===== config.mk =====
export PLATFORM = ihp-sg13g2
export DESIGN_NAME = fetch_unit
export DESIGN_NICKNAME = d
export VERILOG_FILES = /design/src/rtl/fetch_unit.sv
export SDC_FILE = /design/constraint.sdc
export NUM_CORES = 1
export LEC_CHECK = 0
export BUFFER_PORTS_ARGS = -buffer_cell sg13g2_buf_2
export CAP_MARGIN = 10
export CORE_ASPECT_RATIO = 0.7
export CORE_MARGIN = 30
export CORE_UTILIZATION = 55
export DETAILED_ROUTE_END_ITERATION = 6
export PLACE_DENSITY = 0.79
export SLEW_MARGIN = 20
export SYNTH_ARGS = -nofsm -noshare
export SYNTH_HDL_FRONTEND = slang
export SYNTH_SLANG_ARGS = --single-unit

===== constraint.sdc =====
create_clock -name clk -period 1.8 [get_ports clk]
set_clock_uncertainty 0.1 [all_clocks]
set_input_delay 0.36 -clock clk [delete_from_list [all_inputs] [get_ports clk]]
set_output_delay 0.36 -clock clk [all_outputs]
set_load 0.01 [all_outputs]

===== src/rtl/fetch_unit.sv =====
`default_nettype none
// fetch_unit -- fetches one memory word per cycle, assembles big-endian instructions
// into an in-order queue, and supports redirect flushes.  Rev 1.0
module fetch_unit #(
  parameter int ADDR_BITS     = 8,
  parameter int MEM_DATA_BITS = 8,
  parameter int INSTR_BYTES   = 2,
  parameter int QUEUE_DEPTH   = 2
) (
  input  logic                                 clk,
  input  logic                                 reset,
  output logic [ADDR_BITS-1:0]                 mem_address,
  output logic                                 mem_read_en,
  input  logic [MEM_DATA_BITS-1:0]             mem_rdata,
  input  logic                                 redirect_valid,
  input  logic [ADDR_BITS-1:0]                 redirect_addr,
  output logic                                 instr_valid,
  output logic [INSTR_BYTES*MEM_DATA_BITS-1:0] instr,
  output logic [ADDR_BITS-1:0]                 instr_pc,
  input  logic                                 instr_ready,
  output logic [ADDR_BITS-1:0]                 fetch_pc
);
  localparam int IW = INSTR_BYTES * MEM_DATA_BITS;
  localparam int AW = (INSTR_BYTES > 1) ? $clog2(INSTR_BYTES) : 1;
  localparam int QW = $clog2(QUEUE_DEPTH + 1);
  localparam logic [AW-1:0] LAST_WORD = AW'(INSTR_BYTES - 1);
  localparam logic [QW-1:0] DEPTH     = QW'(QUEUE_DEPTH);

  typedef enum logic {IDLE = 1'b0, FETCH = 1'b1} state_t;
  state_t state, state_next;

  // Slot 0 is the queue head and drives instr/instr_pc directly.
  logic [QUEUE_DEPTH-1:0][IW-1:0]        q_instr, q_instr_next;
  logic [QUEUE_DEPTH-1:0][ADDR_BITS-1:0] q_pc, q_pc_next;
  logic [QW-1:0]        count, count_next, wr_slot;
  logic [AW-1:0]        asm_cnt;
  logic [IW-1:0]        asm_data, word_full;
  logic [ADDR_BITS-1:0] asm_pc, word_pc;
  logic                 take, push, pop, issue;

  assign instr    = q_instr[0];
  assign instr_pc = q_pc[0];

  always_comb begin
    state_next   = state;
    take         = 1'b0;
    push         = 1'b0;
    pop          = 1'b0;
    issue        = 1'b0;
    count_next   = count;
    word_full    = (asm_data << MEM_DATA_BITS) | IW'(mem_rdata);
    word_pc      = (asm_cnt == '0) ? mem_address : asm_pc;
    q_instr_next = q_instr;
    q_pc_next    = q_pc;
    case (state)
      IDLE: state_next = FETCH;
      FETCH: begin
        take       = mem_read_en & ~redirect_valid;
        push       = take && (asm_cnt == LAST_WORD);
        pop        = instr_valid & instr_ready & ~redirect_valid;
        count_next = count + QW'(push) - QW'(pop);
        // Space is judged after this edge's push/pop, so a pop frees a slot immediately.
        issue      = ~redirect_valid && (count_next < DEPTH);
      end
      default: state_next = IDLE;
    endcase
    wr_slot = count - QW'(pop);
    if (pop) begin
      q_instr_next = q_instr >> IW;
      q_pc_next    = q_pc >> ADDR_BITS;
    end
    for (int i = 0; i < QUEUE_DEPTH; i++) begin
      if (push && (wr_slot == QW'(i))) begin
        q_instr_next[i] = word_full;
        q_pc_next[i]    = word_pc;
      end
    end
  end

  always_ff @(posedge clk) begin
    if (reset) begin
      state       <= IDLE;
      fetch_pc    <= '0;
      mem_address <= '0;
      mem_read_en <= 1'b0;
      instr_valid <= 1'b0;
      count       <= '0;
      asm_cnt     <= '0;
      asm_data    <= '0;
      asm_pc      <= '0;
      q_instr     <= '0;
      q_pc        <= '0;
    end else begin
      state       <= state_next;
      mem_read_en <= issue;
      q_instr     <= q_instr_next;
      q_pc        <= q_pc_next;
      if (issue) begin
        mem_address <= fetch_pc;
        fetch_pc    <= fetch_pc + 1'b1;
      end
      if (redirect_valid) begin
        fetch_pc    <= redirect_addr;
        count       <= '0;
        instr_valid <= 1'b0;
        asm_cnt     <= '0;
      end else begin
        count       <= count_next;
        instr_valid <= (count_next != '0);
        if (take) begin
          asm_data <= word_full;
          asm_pc   <= word_pc;
          asm_cnt  <= push ? '0 : asm_cnt + 1'b1;
        end
      end
    end
  end
endmodule
`default_nettype wire


===== ihp-sg13g2_excerpts/config.mk =====
# Excerpt of ihp-sg13g2/config.mk
# The design's config.mk overrides what is set with ?=.
export DONT_USE_CELLS += \
sg13g2_lgcp_1 \
sg13g2_sighold \
sg13g2_slgcp_1 \
sg13g2_dfrbp_2
export IO_PLACER_V ?= Metal2
export IO_PLACER_H ?= Metal3
export MIN_ROUTING_LAYER    ?= Metal2
export MAX_ROUTING_LAYER    ?= Metal5

===== ihp-sg13g2_excerpts/tech.lef =====
# Excerpt of ihp-sg13g2/lef/sg13g2_tech.lef
LAYER Metal2
  TYPE ROUTING ;
  DIRECTION VERTICAL ;
  PITCH 0.48 ;
  WIDTH 0.20 ;
END Metal2
LAYER Metal3
  TYPE ROUTING ;
  DIRECTION HORIZONTAL ;
  PITCH 0.42 ;
  WIDTH 0.20 ;
END Metal3
LAYER Metal4
  TYPE ROUTING ;
  DIRECTION VERTICAL ;
  PITCH 0.48 ;
  WIDTH 0.20 ;
END Metal4
LAYER Metal5
  TYPE ROUTING ;
  DIRECTION HORIZONTAL ;
  PITCH 0.42 ;
  WIDTH 0.20 ;
END Metal5
# Excerpt of ihp-sg13g2/lef/sg13g2_stdcell.lef
SITE CoreSite
  CLASS CORE ;
  SIZE 0.48 BY 3.78 ;
END CoreSite

===== ihp-sg13g2_excerpts/setRC.tcl =====
# Excerpt of ihp-sg13g2/setRC.tcl
# Resistance in kohm and capacitance in pF, per um of wire. Final timing uses extracted values instead.
set_layer_rc -layer Metal2 -resistance 2.53519E-03 -capacitance 1.69121E-04
set_layer_rc -layer Metal3 -resistance 1.54329E-03 -capacitance 1.82832E-04
set_layer_rc -layer Metal4 -resistance 6.31424E-04 -capacitance 1.66454E-04
set_layer_rc -layer Metal5 -resistance 6.84051E-04 -capacitance 8.57431E-05
set_wire_rc -signal -resistance 2.07259E-03 -capacitance 1.73072E-04
set_wire_rc -clock -resistance 2.48603E-03 -capacitance 1.44812E-04

===== ihp-sg13g2_excerpts/cells.lib =====
/* Excerpt of the cell library that the flow read, with its values unchanged. Cells: for some kinds
   of gate, the type with the most total area after synthesis of run 1. It also covers part of the
   worst setup path after synthesis of run 1. Some of that path's arcs have their delay table, with
   only the index points near the path's slews and loads. Of an arc's conditions, only those that
   set its delay on the path are kept. Everything else is left out. */
/* ihp-sg13g2/lib/sg13g2_stdcell_typ_1p20V_25C.lib */
library (sg13g2_stdcell_typ_1p20V_25C) {
  delay_model : table_lookup;
  capacitive_load_unit (1,pf);
  leakage_power_unit : "1pW";
  time_unit : "1ns";
  voltage_unit : "1V";
  nom_temperature : 25;
  nom_voltage : 1.2;
  operating_conditions (sg13g2_stdcell_typ_1p20V_25C) {
    process : 1;
    temperature : 25;
    voltage : 1.2;
  }
  lu_table_template (TIMING_DELAY_7x7ds1) {
    variable_1 : input_net_transition;
    variable_2 : total_output_net_capacitance;
  }
  cell (sg13g2_a21oi_1) {
    area : 9.072;
    pin (Y) {
      direction : "output";
      function : "!((A1*A2)+B1)";
      timing () {
        related_pin : "A2";
        timing_sense : negative_unate;
        timing_type : combinational;
        cell_rise (TIMING_DELAY_7x7ds1) {
          index_1 ("0.0186, 0.0966");
          index_2 ("0.001, 0.0234");
          values ( \
            "0.0549455, 0.186451", \
            "0.0831245, 0.219637" \
          );
        }
      }
    }
    pin (A1) {
      direction : "input";
      capacitance : 0.00301392;
    }
    pin (A2) {
      direction : "input";
      capacitance : 0.00304949;
    }
    pin (B1) {
      direction : "input";
      capacitance : 0.00287829;
    }
  }
  cell (sg13g2_and2_1) {
    area : 9.072;
    pin (X) {
      direction : "output";
      function : "(A*B)";
      timing () {
        related_pin : "B";
        timing_sense : positive_unate;
        timing_type : combinational;
        cell_rise (TIMING_DELAY_7x7ds1) {
          index_1 ("0.0186, 0.0966");
          index_2 ("0.001, 0.0234");
          values ( \
            "0.0708644, 0.139707", \
            "0.101782, 0.171414" \
          );
        }
      }
    }
    pin (A) {
      direction : "input";
      capacitance : 0.00254256;
    }
    pin (B) {
      direction : "input";
      capacitance : 0.00253612;
    }
  }
  cell (sg13g2_buf_2) {
    area : 9.072;
    pin (X) {
      direction : "output";
      function : "A";
      timing () {
        related_pin : "A";
        timing_sense : positive_unate;
        timing_type : combinational;
        cell_rise (TIMING_DELAY_7x7ds1) {
          index_1 ("0.0186, 0.0966");
          index_2 ("0.001, 0.0468, 0.078");
          values ( \
            "0.0560683, 0.126202, 0.169967", \
            "0.0935084, 0.164723, 0.20844" \
          );
        }
      }
    }
    pin (A) {
      direction : "input";
      capacitance : 0.00261926;
    }
  }
  cell (sg13g2_dfrbpq_1) {
    area : 48.9888;
    cell_leakage_power : 510.516;
    pin (Q) {
      direction : "output";
      function : "IQ";
    }
    pin (CLK) {
      direction : "input";
      capacitance : 0.00276968;
    }
    pin (D) {
      direction : "input";
      capacitance : 0.00141962;
    }
    pin (RESET_B) {
      direction : "input";
      capacitance : 0.00508666;
    }
    ff (IQ,IQN) {
      clear : "RESET_B'";
      clocked_on : "CLK";
      next_state : "D";
    }
  }
  cell (sg13g2_mux2_1) {
    area : 18.144;
    cell_leakage_power : 246.339;
    pin (X) {
      direction : "output";
      function : "(!S*A0)+(S*A1)";
    }
    pin (A0) {
      direction : "input";
      capacitance : 0.00278055;
    }
    pin (A1) {
      direction : "input";
      capacitance : 0.00288461;
    }
    pin (S) {
      direction : "input";
      capacitance : 0.00505031;
    }
  }
  cell (sg13g2_mux2_2) {
    area : 19.9584;
    pin (X) {
      direction : "output";
      function : "(!S*A0)+(S*A1)";
      timing () {
        related_pin : "S";
        timing_sense : negative_unate;
        timing_type : combinational;
        when : "(A0 * !A1)";
        cell_fall (TIMING_DELAY_7x7ds1) {
          index_1 ("0.0186, 0.0966");
          index_2 ("0.001, 0.0468");
          values ( \
            "0.15996, 0.238554", \
            "0.193317, 0.272163" \
          );
        }
      }
    }
    pin (A0) {
      direction : "input";
      capacitance : 0.00277208;
    }
    pin (A1) {
      direction : "input";
      capacitance : 0.00287527;
    }
    pin (S) {
      direction : "input";
      capacitance : 0.00504218;
    }
  }
  cell (sg13g2_nand4_1) {
    area : 10.8864;
    pin (Y) {
      direction : "output";
      function : "!(A*B*C*D)";
      timing () {
        related_pin : "C";
        timing_sense : negative_unate;
        timing_type : combinational;
        cell_fall (TIMING_DELAY_7x7ds1) {
          index_1 ("0.0966, 0.174, 0.3294, 0.6408");
          index_2 ("0.001, 0.0234, 0.039");
          values ( \
            "0.10484, 0.287102, 0.410026", \
            "0.122763, 0.31317, 0.436788", \
            "0.149237, 0.359991, 0.487556", \
            "0.184844, 0.43981, 0.57861" \
          );
        }
      }
    }
    pin (A) {
      direction : "input";
      capacitance : 0.00287103;
    }
    pin (B) {
      direction : "input";
      capacitance : 0.00301034;
    }
    pin (C) {
      direction : "input";
      capacitance : 0.00302907;
    }
    pin (D) {
      direction : "input";
      capacitance : 0.00299934;
    }
  }
  cell (sg13g2_nor2_1) {
    area : 7.2576;
    cell_leakage_power : 82.9235;
    pin (Y) {
      direction : "output";
      function : "!(A+B)";
    }
    pin (A) {
      direction : "input";
      capacitance : 0.00304068;
    }
    pin (B) {
      direction : "input";
      capacitance : 0.00291906;
    }
  }
  cell (sg13g2_xnor2_1) {
    area : 14.5152;
    pin (Y) {
      direction : "output";
      function : "!(A^B)";
      timing () {
        related_pin : "B";
        timing_sense : non_unate;
        timing_type : combinational;
        cell_rise (TIMING_DELAY_7x7ds1) {
          index_1 ("0.0186, 0.0966, 0.174");
          index_2 ("0.001, 0.0234, 0.039");
          values ( \
            "0.04714, 0.18021, 0.270233", \
            "0.0754391, 0.216223, 0.306536", \
            "0.0931871, 0.250497, 0.341779" \
          );
        }
      }
    }
    pin (A) {
      direction : "input";
      capacitance : 0.00562179;
    }
    pin (B) {
      direction : "input";
      capacitance : 0.00508831;
    }
  }
  cell (sg13g2_xor2_1) {
    area : 14.5152;
    pin (X) {
      direction : "output";
      function : "(A^B)";
      timing () {
        related_pin : "B";
        timing_sense : positive_unate;
        timing_type : combinational;
        when : "!A";
        cell_fall (TIMING_DELAY_7x7ds1) {
          index_1 ("0.0186, 0.0966, 0.174");
          index_2 ("0.001, 0.0234, 0.039");
          values ( \
            "0.0809645, 0.141876, 0.177067", \
            "0.112178, 0.174534, 0.210026", \
            "0.133433, 0.197358, 0.233275" \
          );
        }
      }
    }
    pin (A) {
      direction : "input";
      capacitance : 0.00574527;
    }
    pin (B) {
      direction : "input";
      capacitance : 0.00513561;
    }
  }
}

=== Cells and area after synthesis of run 1, for the excerpt's cell types ===
{| class="wikitable"
|+ Cells by type
! cell type !! count !! area (sq um)
|-
| dfrbpq_1 || 86 || 4213.0
|-
| mux2_1 || 33 || 598.8
|-
| nor2_1 || 66 || 479.0
|-
| a21oi_1 || 51 || 462.7
|-
| buf_2 || 12 || 108.9
|-
| xor2_1 || 7 || 101.6
|-
| xnor2_1 || 6 || 87.1
|-
| and2_1 || 4 || 36.3
|-
| nand4_1 || 2 || 21.8
|-
| mux2_2 || 1 || 20.0
|-
| other types (17) || 204 || 1747.3
|-
| all cells || 472 || 7876.3
|}

=== Cell delays on the worst setup path before layout of run 1 ===
Ideal clock, no wire load.

* Path type: input -> register
* Arrival at the input port: 0.3600 ns

{| class="wikitable"
|+ Arc by arc
! cell type !! timing arc !! edges !! input slew (ns) !! fanout !! load (pF) !! arc delay (ns) !! output arrival (ns)
|-
| and2_1 || B to X || rise to rise || 0.0000 || 1 || 0.0027 || 0.0686 || 0.4286
|-
| buf_2 || A to X || rise to rise || 0.0266 || 5 || 0.0217 || 0.0916 || 0.5202
|-
| mux2_2 || S to X || rise to fall || 0.0554 || 3 || 0.0130 || 0.1963 || 0.7165
|-
| xnor2_1 || B to Y || fall to rise || 0.0518 || 7 || 0.0233 || 0.1952 || 0.9117
|-
| nand4_1 || C to Y || rise to fall || 0.2213 || 1 || 0.0050 || 0.1664 || 1.0781
|-
| xor2_1 || B to X || fall to fall || 0.1098 || 1 || 0.0030 || 0.1214 || 1.1995
|-
| a21oi_1 || A2 to Y || fall to rise || 0.0548 || 1 || 0.0014 || 0.0705 || 1.2700
|}

* Arrival time: 1.2700 ns
* Data required time: 1.5764 ns
* Setup slack: 0.3064 ns

==> results.json, run 1 <==
{
  "startpoint_type": "flip-flop",
  "seq_area_frac_synth": 0.535,
  "finalWeightedCongestion": 0.500,
  "wirelength_um": 15100,
  "drv_fanout": 1,
  "wl_metal2_um": 8010,
  "worst_pin_slew_ns": 0.306,
  "failed_checks": "fanout limit",
  "setup_slack_ns": 0.209,
  "final_area_um2": 9670,
  "pwr-share-seq": 0.558,
  "wl_metal4_um": 100,
  "drc_errors": 0,
  "cp_num_buf_inv": 1,
  "synth_comb_area_leader": "simple AND/OR/NAND/NOR gates",
  "whs_endpoint": "fetch_pc[2]$_SDFFE_PP0P_",
  "ctsHoldBuffers": 0,
  "vias": 3409,
  "r2r_setup_slack_ns": 0.21,
  "portBuffers": 61,
  "synth_cells": 472,
  "synth_mux_area_frac": 0.0786,
  "die_w_um": 203,
  "place_ws_ns": 0.105,
  "overflow": 0,
  "ant_nets": 0,
  "setup_tns_ns": 0,
  "required_ns": 1.86,
  "switchingPower_uw": 712,
  "rsz0062_at_grt": "no",
  "crit_arrival_ns": 1.65,
  "viasPerCell": 5.38,
  "cp_top_family": "simple AND/OR/NAND/NOR gates",
  "cts-root-buf": "buf_8",
  "ys.flop_type": "dfrbpq_1",
  "slew_headroom": 0.878,
  "synth_cell_types": 27,
  "max-clock-path-buffers": 2,
  "final_cell_mix": "86 x dfrbpq_1, 86 x tiehi, 66 x nor2_1, 65 x buf_2, 64 x nand2_1",
  "area_growth_syn_to_layout_pct": 22.8,
  "taps": 0,
  "cts-resized-gates": 0,
  "synth_compound_area_frac": 0.0684,
  "drive_gt1_frac": 0.136,
  "p_total_uw": 4720,
  "syn_avg_cell_area_um2": 16.7,
  "grt_pass1_vias": 3597,
  "dieArea_um2": 32500,
  "regArea_um2": 4210,
  "synthXorXnorAreaFrac": 0.0240,
  "crit_chain": "nor2b_2, and2_1, xnor2_1, and3_1, buf_1, nor2_1, nor3_1",
  "nFillCells": 663,
  "peakVddDrop_uv": 9120,
  "rr_worst_depth": 7,
  "synth_warnings": 1,
  "first_iter_violations": 204,
  "post-cts-setup-buffers": 0,
  "grt_pass1_wl_um": 23600,
  "slowest_delay_ns": 0.25,
  "multi_input_area_um2": 3110,
  "wl_per_cell_um": 23.8,
  "clkTransAtPathRegs_ns": 0.03,
  "metal3WireLength_um": 6950,
  "grt_max_degree": 17,
  "combPwrFrac": 0.028,
  "clock_power_share": 0.414,
  "p_int_uw": 4010,
  "syn_area_um2": 7880,
  "path_depth": 7,
  "hpwl_um": 11800,
  "period_share": 0.884,
  "hold_viol": 0,
  "fin_nets": 646,
  "ys_ff_latch": 86,
  "start_util": 0.562,
  "tritoncts": "done",
  "dr.pass1.iters": 4,
  "clkLatencyLatePin_ns": 0.29,
  "drv_slew": 0,
  "critPathKind": "reg2reg",
  "cts_buffers": 17,
  "cts_sinks": 86,
  "min_from": "redirect_addr[2]",
  "place_area_um2": 8870,
  "p_leak_uw": 0.328,
  "setup_viol": 0,
  "hold_path.class": "in2reg",
  "fp-row-count": 26,
  "power.density_nw_per_um2": 488,
  "fp.dieH_um": 160,
  "min_path_cells": 3,
  "path_max_fanout": 8,
  "synthSimpleGateAreaFrac": 0.224,
  "r2r_end": "instr[6]$_SDFFE_PP0P_",
  "max_freq_mhz": 629,
  "gr-usage-all-layers": 0.0633,
  "r2r-start": "state$_DFF_P_",
  "antenna_found_initial": 0,
  "status": "finished, violations left",
  "cp_slowest_cell": "and3_1",
  "cp-end-kind": "flip-flop",
  "core_um2": 14000,
  "fin_crit_ns": 1.59,
  "antennaDiodeCount": 0,
  "power_switching_share": 0.151,
  "h-tree-depth": 4,
  "drv_cap": 0,
  "pin_count": 62
}
-- through the flow --
stage | hold WS, ns | util | instances
floorplan | 0.171 | - | 557
global placement | 0.189 | 0.633 | 607
detailed placement | 0.194 | 0.633 | 607
CTS | 0.140 | 0.690 | 634
global route | 0.148 | 0.690 | 634
finish | 0.157 | 0.690 | 634
-- cells in the mapped netlist, drive strengths merged, types with 4 or more instances --
library cell / n / area (µm²)
dfrbpq: 86 / 4210
nand2: 66 / 486
nor2: 66 / 479
buf: 58 / 524
a21oi: 51 / 463
nor3: 37 / 336
mux2: 34 / 619
nand3: 29 / 263
o21ai: 7 / 63.5
xor2: 7 / 102
xnor2: 6 / 87.1
nor2b: 5 / 49.0
and2: 4 / 36.3
inv: 4 / 21.8
-- power groups by stage --
stage / sequential, µW / combinational, µW / clock, µW
after floorplan: 2660 / 72.6 / 0
after global placement: 2660 / 125 / 0
after detailed placement: 2660 / 127 / 0
after CTS: 2630 / 128 / 1980
after global routing: 2640 / 147 / 2060
final: 2630 / 130 / 1950
-- logic make-up (layout without fill, tap and decap cells) --
| group | count (synthesis) | count (layout) |
|---|---|---|
| DFF | 86 | 86 |
| AOI/OAI and AO/OA | 59 | 59 |
| other | 1 | 86 |
| buffers and inverters | 62 | 139 |
| muxes | 34 | 34 |
| and+or+nand+nor | 217 | 217 |
| xor gates and xnor gates | 13 | 13 |
-- worst max path at each step --
stage	start	to	slack, ns
6_report	state$_DFF_P_	instr[6]$_SDFFE_PP0P_	0.21
5_1_grt	state$_DFF_P_	instr[11]$_SDFFE_PP0P_	0.08
4_1_cts	state$_DFF_P_	instr[6]$_SDFFE_PP0P_	0.21
3_5_place_dp	redirect_valid	instr[14]$_SDFFE_PP0P_	0.10
3_3_place_gp	instr_ready	mem_address[7]$_SDFFE_PP0P_	0.15
2_1_floorplan	instr_ready	fetch_pc[6]$_SDFFE_PP0P_	0.31
-- registers in the layout, summed over array words and instances, names as in the netlist --
| register | cells |
|---|---|
| asm_cnt | 1 |
| asm_data | 8 |
| asm_pc | 8 |
| count | 2 |
| fetch_pc | 8 |
| instr | 16 |
| instr_pc | 8 |
| instr_valid | 1 |
| mem_address | 8 |
| mem_read_en | 1 |
| q_instr | 16 |
| q_pc | 8 |
| state | 1 |
-- worst min-delay path, stage by stage --
cell and delay [ns]:
buf_2 0.06, nor2_1 0.06, nor3_1 0.04
-- metal layers --
metal,global-route usage,share of wire,up-vias
Metal3,0.106,0.46,28
Metal1,-,-,1861
Metal5,0,0,-
Metal2,0.152,0.53,1520
Metal4,0,0.0066,0
-- area by class of cell --
cell class / count / share of cell area
tie cells: 86 / 0.0645
inverters: 4 / 0.00225
multi-input cells: 323 / 0.321
clock buffers: 17 / 0.0775
repair buffers: 108 / 0.0932
clock inverters: 10 / 0.00563
flip-flops and latches: 86 / 0.435
Power figures use the tool's default switching activity.
==> run 2, diff against run 1 <==
Settings changed: CORE_MARGIN 30 to unset.
Clock period 1.8 ns to 2 ns, I/O delays scaled along.
==> run 2 against run 1 <==
Net effect: the flow still finishes with violations (fanout limit); flip-flop and latch count unchanged; count of clock-buffer cells in the layout unchanged; sequential share of layout area up 0.17 points; highest routed layer unchanged; non-clock buffer count down 5; global-route usage up 2.3 points; critical path depth unchanged; register-to-register slack better by 0.20 ns; die area down 26%; fmax up 0.28%; power down 9.8%; combinational power down 9%.
==> results.json, run 2 (synthesis gave the netlist of run 1 again) <==
{
  "hpwl_um": 11400,
  "portBuffers": 61,
  "worst_pin_slew_ns": 0.353,
  "area_growth_syn_to_layout_pct": 22.3,
  "antenna_found_initial": 0,
  "hold_viol": 0,
  "clkTransAtPathRegs_ns": 0.03,
  "power_switching_share": 0.153,
  "fp.dieH_um": 135,
  "post-cts-setup-buffers": 0,
  "h-tree-depth": 4,
  "slew_headroom": 0.859,
  "switchingPower_uw": 649,
  "pin_count": 62,
  "required_ns": 2.06,
  "cts_sinks": 86,
  "hold_path.class": "in2reg",
  "cts-root-buf": "buf_8",
  "cts_buffers": 17,
  "path_max_fanout": 8,
  "p_total_uw": 4260,
  "gr-usage-all-layers": 0.0867,
  "start_util": 0.562,
  "vias": 3478,
  "crit_arrival_ns": 1.65,
  "max-clock-path-buffers": 2,
  "peakVddDrop_uv": 8350,
  "wirelength_um": 14800,
  "cp-end-kind": "flip-flop",
  "dieArea_um2": 24100,
  "cts-resized-gates": 0,
  "wl_per_cell_um": 23.6,
  "pwr-share-seq": 0.557,
  "grt_pass1_wl_um": 23500,
  "overflow": 0,
  "r2r-start": "state$_DFF_P_",
  "rsz0062_at_grt": "no",
  "clock_power_share": 0.415,
  "die_w_um": 178,
  "power.density_nw_per_um2": 442,
  "fp-row-count": 26,
  "grt_pass1_vias": 3617,
  "place_area_um2": 8830,
  "period_share": 0.793,
  "tritoncts": "done",
  "clkLatencyLatePin_ns": 0.29,
  "setup_tns_ns": 0,
  "crit_start": "state$_DFF_P_",
  "startpoint_type": "flip-flop",
  "failed_checks": "fanout limit",
  "fin_nets": 641,
  "ctsHoldBuffers": 0,
  "core_um2": 14000,
  "drc_errors": 0,
  "first_iter_violations": 232,
  "setup_viol": 0,
  "min_from": "mem_rdata[6]",
  "p_int_uw": 3610,
  "dr.pass1.iters": 4,
  "combPwrFrac": 0.028,
  "drive_gt1_frac": 0.135,
  "max_freq_mhz": 630,
  "ant_nets": 0,
  "drv_cap": 0,
  "final_cell_mix": "86 x dfrbpq_1, 86 x tiehi, 66 x nor2_1, 64 x nand2_1, 64 x buf_2",
  "viasPerCell": 5.53,
  "taps": 0,
  "critPathKind": "reg2reg",
  "p_leak_uw": 0.335,
  "drv_fanout": 1,
  "final_area_um2": 9640,
  "drv_slew": 0,
  "finalWeightedCongestion": 0.495,
  "status": "finished, violations left",
  "antennaDiodeCount": 0,
  "r2r_setup_slack_ns": 0.41,
  "grt_max_degree": 17,
  "fin_crit_ns": 1.59,
  "hold_ws_ns": 0.196
}
run 2: critical path, stage by stage (launching register included):
cell and delay (ns):
dfrbpq_1 0.21, nor2b_2 0.21, and2_1 0.21, buf_1 0.14, and3_1 0.21, buf_1 0.21
nand2_1 0.09, a21oi_1 0.08
run 2: path summary, 6_finish.rpt:
| kind | endpoint | cells after the start |
|---|---|---|
| hold / removal | asm_data[6]$_SDFFE_PP0P_ | 3 |
| setup / recovery | q_instr[31]$_SDFFE_PP0P_ | 7 |
| setup reg to reg | q_instr[31]$_SDFFE_PP0P_ | 7 |
| hold reg to reg | instr_pc[0]$_SDFFE_PP0P_ | 2 |
run 2: metrics by stage:
stage               utilization  setup WS (ns)  instances
global route              0.688          0.290        629
floorplan                     -          0.466        557
CTS                       0.688          0.429        629
finish                    0.688          0.413        629
detailed placement        0.630          0.178        602
global placement          0.630          0.259        602
run 2: cell type report:
cell class / instances / area (µm²)
clock buffer: 17 / 749
clock inverter: 10 / 54.4
fill: 645 / 4370
inverter: 4 / 21.8
multi-input combinational: 323 / 3110
sequential: 86 / 4210
tie: 86 / 624
timing repair buffer: 103 / 864
run 2: per-layer routing:
metal,wire (µm),vias up,GRT usage
Metal1,-,1839,-
Metal2,7660,1562,0.210
Metal3,6840,77,0.144
Metal4,335,0,0
Metal5,0,-,0
run 2: power groups by stage:
stage / sequential, µW / clock (µW) / combinational (µW)
global route: 2370 / 1860 / 132
finish: 2370 / 1770 / 118
floorplan: 2390 / 0 / 65.4
detailed placement: 2390 / 0 / 113
CTS: 2370 / 1780 / 114
global placement: 2390 / 0 / 110
==> run 3, diff against run 2 <==
Settings changed: ABC_AREA set to 1.
Clock period 2 ns to 1.5 ns, I/O delays scaled along.
==> run 3 against run 2 <==
Net effect: the run still ends with fanout limit unresolved; sequential share of layout area fell by 0.87 points; routed wire length grew 1.5%; worst setup slack worse by 0.30 ns; count of clock-buffer cells in the layout is the same; die area down 2.1%; largest power group unchanged; area after synthesis fell by 2.7%; utilization is 5.2 points higher; register-to-register slack got worse by 0.30 ns; via count is 6.0% higher; largest cell class unchanged; clock power up 33%; critical path type unchanged.
==> results.json, run 3 <==
{
  "drc_errors": 0,
  "status": "finished, violations left",
  "use_metal3": 0.143,
  "hold_viol": 0,
  "setup_viol": 0,
  "pin_count": 62,
  "antenna_found_initial": 0,
  "dr.pass1.iters": 5,
  "antennaDiodeCount": 0,
  "rsz0062_at_grt": "no",
  "fin_nets": 676,
  "dieArea_um2": 23500,
  "wirelength_um": 15100,
  "yosysMostFrequentCell": "dfrbpq_1",
  "drv_fanout": 1,
  "path_max_fanout": 6,
  "multi_input_area_um2": 2760,
  "grt_busiest_layer": "Metal2",
  "max_freq_mhz": 723,
  "viasPerCell": 5.55,
  "gr-usage-all-layers": 0.0877,
  "power.density_nw_per_um2": 581,
  "cts-root-buf": "buf_8",
  "synth_cells": 476,
  "required_ns": 1.57,
  "wl_metal4_um": 590,
  "fp.dieH_um": 134,
  "period_share": 0.922,
  "ys_ff_latch": 86,
  "grt_max_degree": 17,
  "first_iter_violations": 255,
  "metal3WireLength_um": 6740,
  "final_common_cell": "tiehi",
  "finalWeightedCongestion": 0.468,
  "clkLatencyLatePin_ns": 0.29,
  "p_leak_uw": 0.279,
  "seq_area_frac_synth": 0.550,
  "vias": 3686,
  "grt_pass1_vias": 3717,
  "ys.flop_type": "dfrbpq_1",
  "drive_gt1_frac": 0.184,
  "portBuffers": 61,
  "setup_tns_ns": 0,
  "hold_path.class": "in2reg",
  "ant_nets": 0,
  "hold_ws_ns": 0.0619,
  "h-tree-depth": 4,
  "worst_pin_slew_ns": 0.232,
  "slew_headroom": 0.908,
  "synth_warnings": 1,
  "area_growth_syn_to_layout_pct": 28.4,
  "critPathKind": "reg2reg",
  "fp-row-count": 25,
  "ctsHoldBuffers": 0,
  "clkTransAtPathRegs_ns": 0.03,
  "synth_top_area_share": 0.550,
  "use_metal2": 0.216,
  "grt_use_metal4": 0.000587,
  "startpoint_type": "flip-flop",
  "tritoncts": "done",
  "max-clock-path-buffers": 2,
  "synth_cell_types": 25,
  "yosys.area.top_type": "dfrbpq_1",
  "core_um2": 13300,
  "drv_slew": 0,
  "wl_per_cell_um": 22.7,
  "start_util": 0.576,
  "stdcell_count": 664,
  "p_total_uw": 5720,
  "syn_area_um2": 7660,
  "wl_metal2_um": 7700,
  "crit_arrival_ns": 1.45,
  "overflow": 0,
  "peakVddDrop_uv": 8360,
  "fin_crit_ns": 1.38,
  "die_w_um": 176,
  "syn_avg_cell_area_um2": 16.1,
  "final_cell_mix": "86 x tiehi, 85 x dfrbpq_1, 77 x buf_2, 70 x a21oi_1, 50 x nor2_1",
  "cts_buffers": 17,
  "regArea_um2": 4210,
  "cp-end-kind": "flip-flop",
  "synthTopCellsByArea": "dfrbpq_1 55%, a21oi_1 8.3%, nand2_1 4.8%, nor2_1 4.7%, buf_1 4.3%",
  "grt_pass1_wl_um": 23600,
  "yosys-top-cells-count": "86 x dfrbpq_1, 70 x a21oi_1, 51 x nand2_1",
  "failed_checks": "fanout limit",
  "nFillCells": 596,
  "placed_cells": 630,
  "cts_sinks": 86,
  "taps": 0,
  "hpwl_um": 11500,
  "drv_cap": 0
}
## run 3: changes by cell type in the layout (fill, tap and decap cells not counted), moves of 7 or more
cell | before | now
inv_1 | 14 | 41
nand2_1 | 64 | 48
mux2_1 | 33 | 0
nor2_1 | 66 | 50
a22oi_1 | 0 | 25
o21ai_1 | 7 | 34
buf_2 | 64 | 77
xor2_1 | 7 | 0
buf_8 | 1 | 8
and3_1 | 3 | 14
a21oi_1 | 51 | 70
nor3_1 | 37 | 1
## run 3: final timing paths
path                          start                           to  slack (ns)  depth (start not counted)
max          mem_read_en$_SDFF_PP0_        instr[1]$_SDFFE_PP0P_        0.12                         11
min                           reset  mem_address[2]$_SDFFE_PP0P_        0.06                          2
max reg2reg  mem_read_en$_SDFF_PP0_        instr[1]$_SDFFE_PP0P_        0.12                         11
min reg2reg  asm_pc[1]$_SDFFE_PP0P_       asm_pc[1]$_SDFFE_PP0P_        0.19                          2
## run 3: critical path: stages (launching register included)
cell,delay [ns]
dfrbpq_1,0.21
nand2_2,0.09
nor2_2,0.09
nand2_1,0.09
buf_1,0.08
inv_1,0.05
nand2_2,0.10
buf_2,0.13
buf_2,0.11
o21ai_1,0.10
a21oi_1,0.05
nor2_1,0.06
## run 3: area by class of cell
cell class | instances | share of cell area
Sequential cell | 86 | 0.429
Clock buffer | 17 | 0.0762
Tie cell | 86 | 0.0635
Multi-Input combinational cell | 301 | 0.281
Clock inverter | 10 | 0.00553
Timing Repair Buffer | 131 | 0.125
Inverter | 33 | 0.0201
## run 3: layer usage
layer   vias to the layer above  share of wire
Metal1                     1943              -
Metal5                        -         0.0015
Metal3                      115           0.45
Metal2                     1624           0.51
Metal4                        4          0.039
## run 3: cells by family (layout without fill, tap and decap cells)
group / Yosys count / in the layout / synth area share
AND/OR/NAND/NOR: 158 / 158 / 0.173
flip-flops: 86 / 86 / 0.550
XOR/XNOR: 8 / 8 / 0.0152
other: 1 / 86 / 0.000948
buffers and inverters: 88 / 191 / 0.0905
AO/OA/AOI/OAI: 135 / 135 / 0.170
## run 3: repair_timing
action,in CTS,in global routing
setup buffers,0,7
setup endpoints to repair,0,43
gates resized for setup,0,8
## run 3: metrics by stage
stage / utilization / area [µm²] / setup WS, ns
floorplan: - / 8280 / 0.0913
CTS: 0.733 / 9740 / 0.0289
finish: 0.740 / 9840 / 0.117
global route: 0.740 / 9840 / 0.00993
detailed placement: 0.672 / 8930 / -0.104
global placement: 0.672 / 8930 / -0.0502
## run 3: power by group
part	internal (µW)	switching, µW	total (µW)
logic	70.0	129	199
clock network	1610	737	2350
registers	3140	21.8	3170
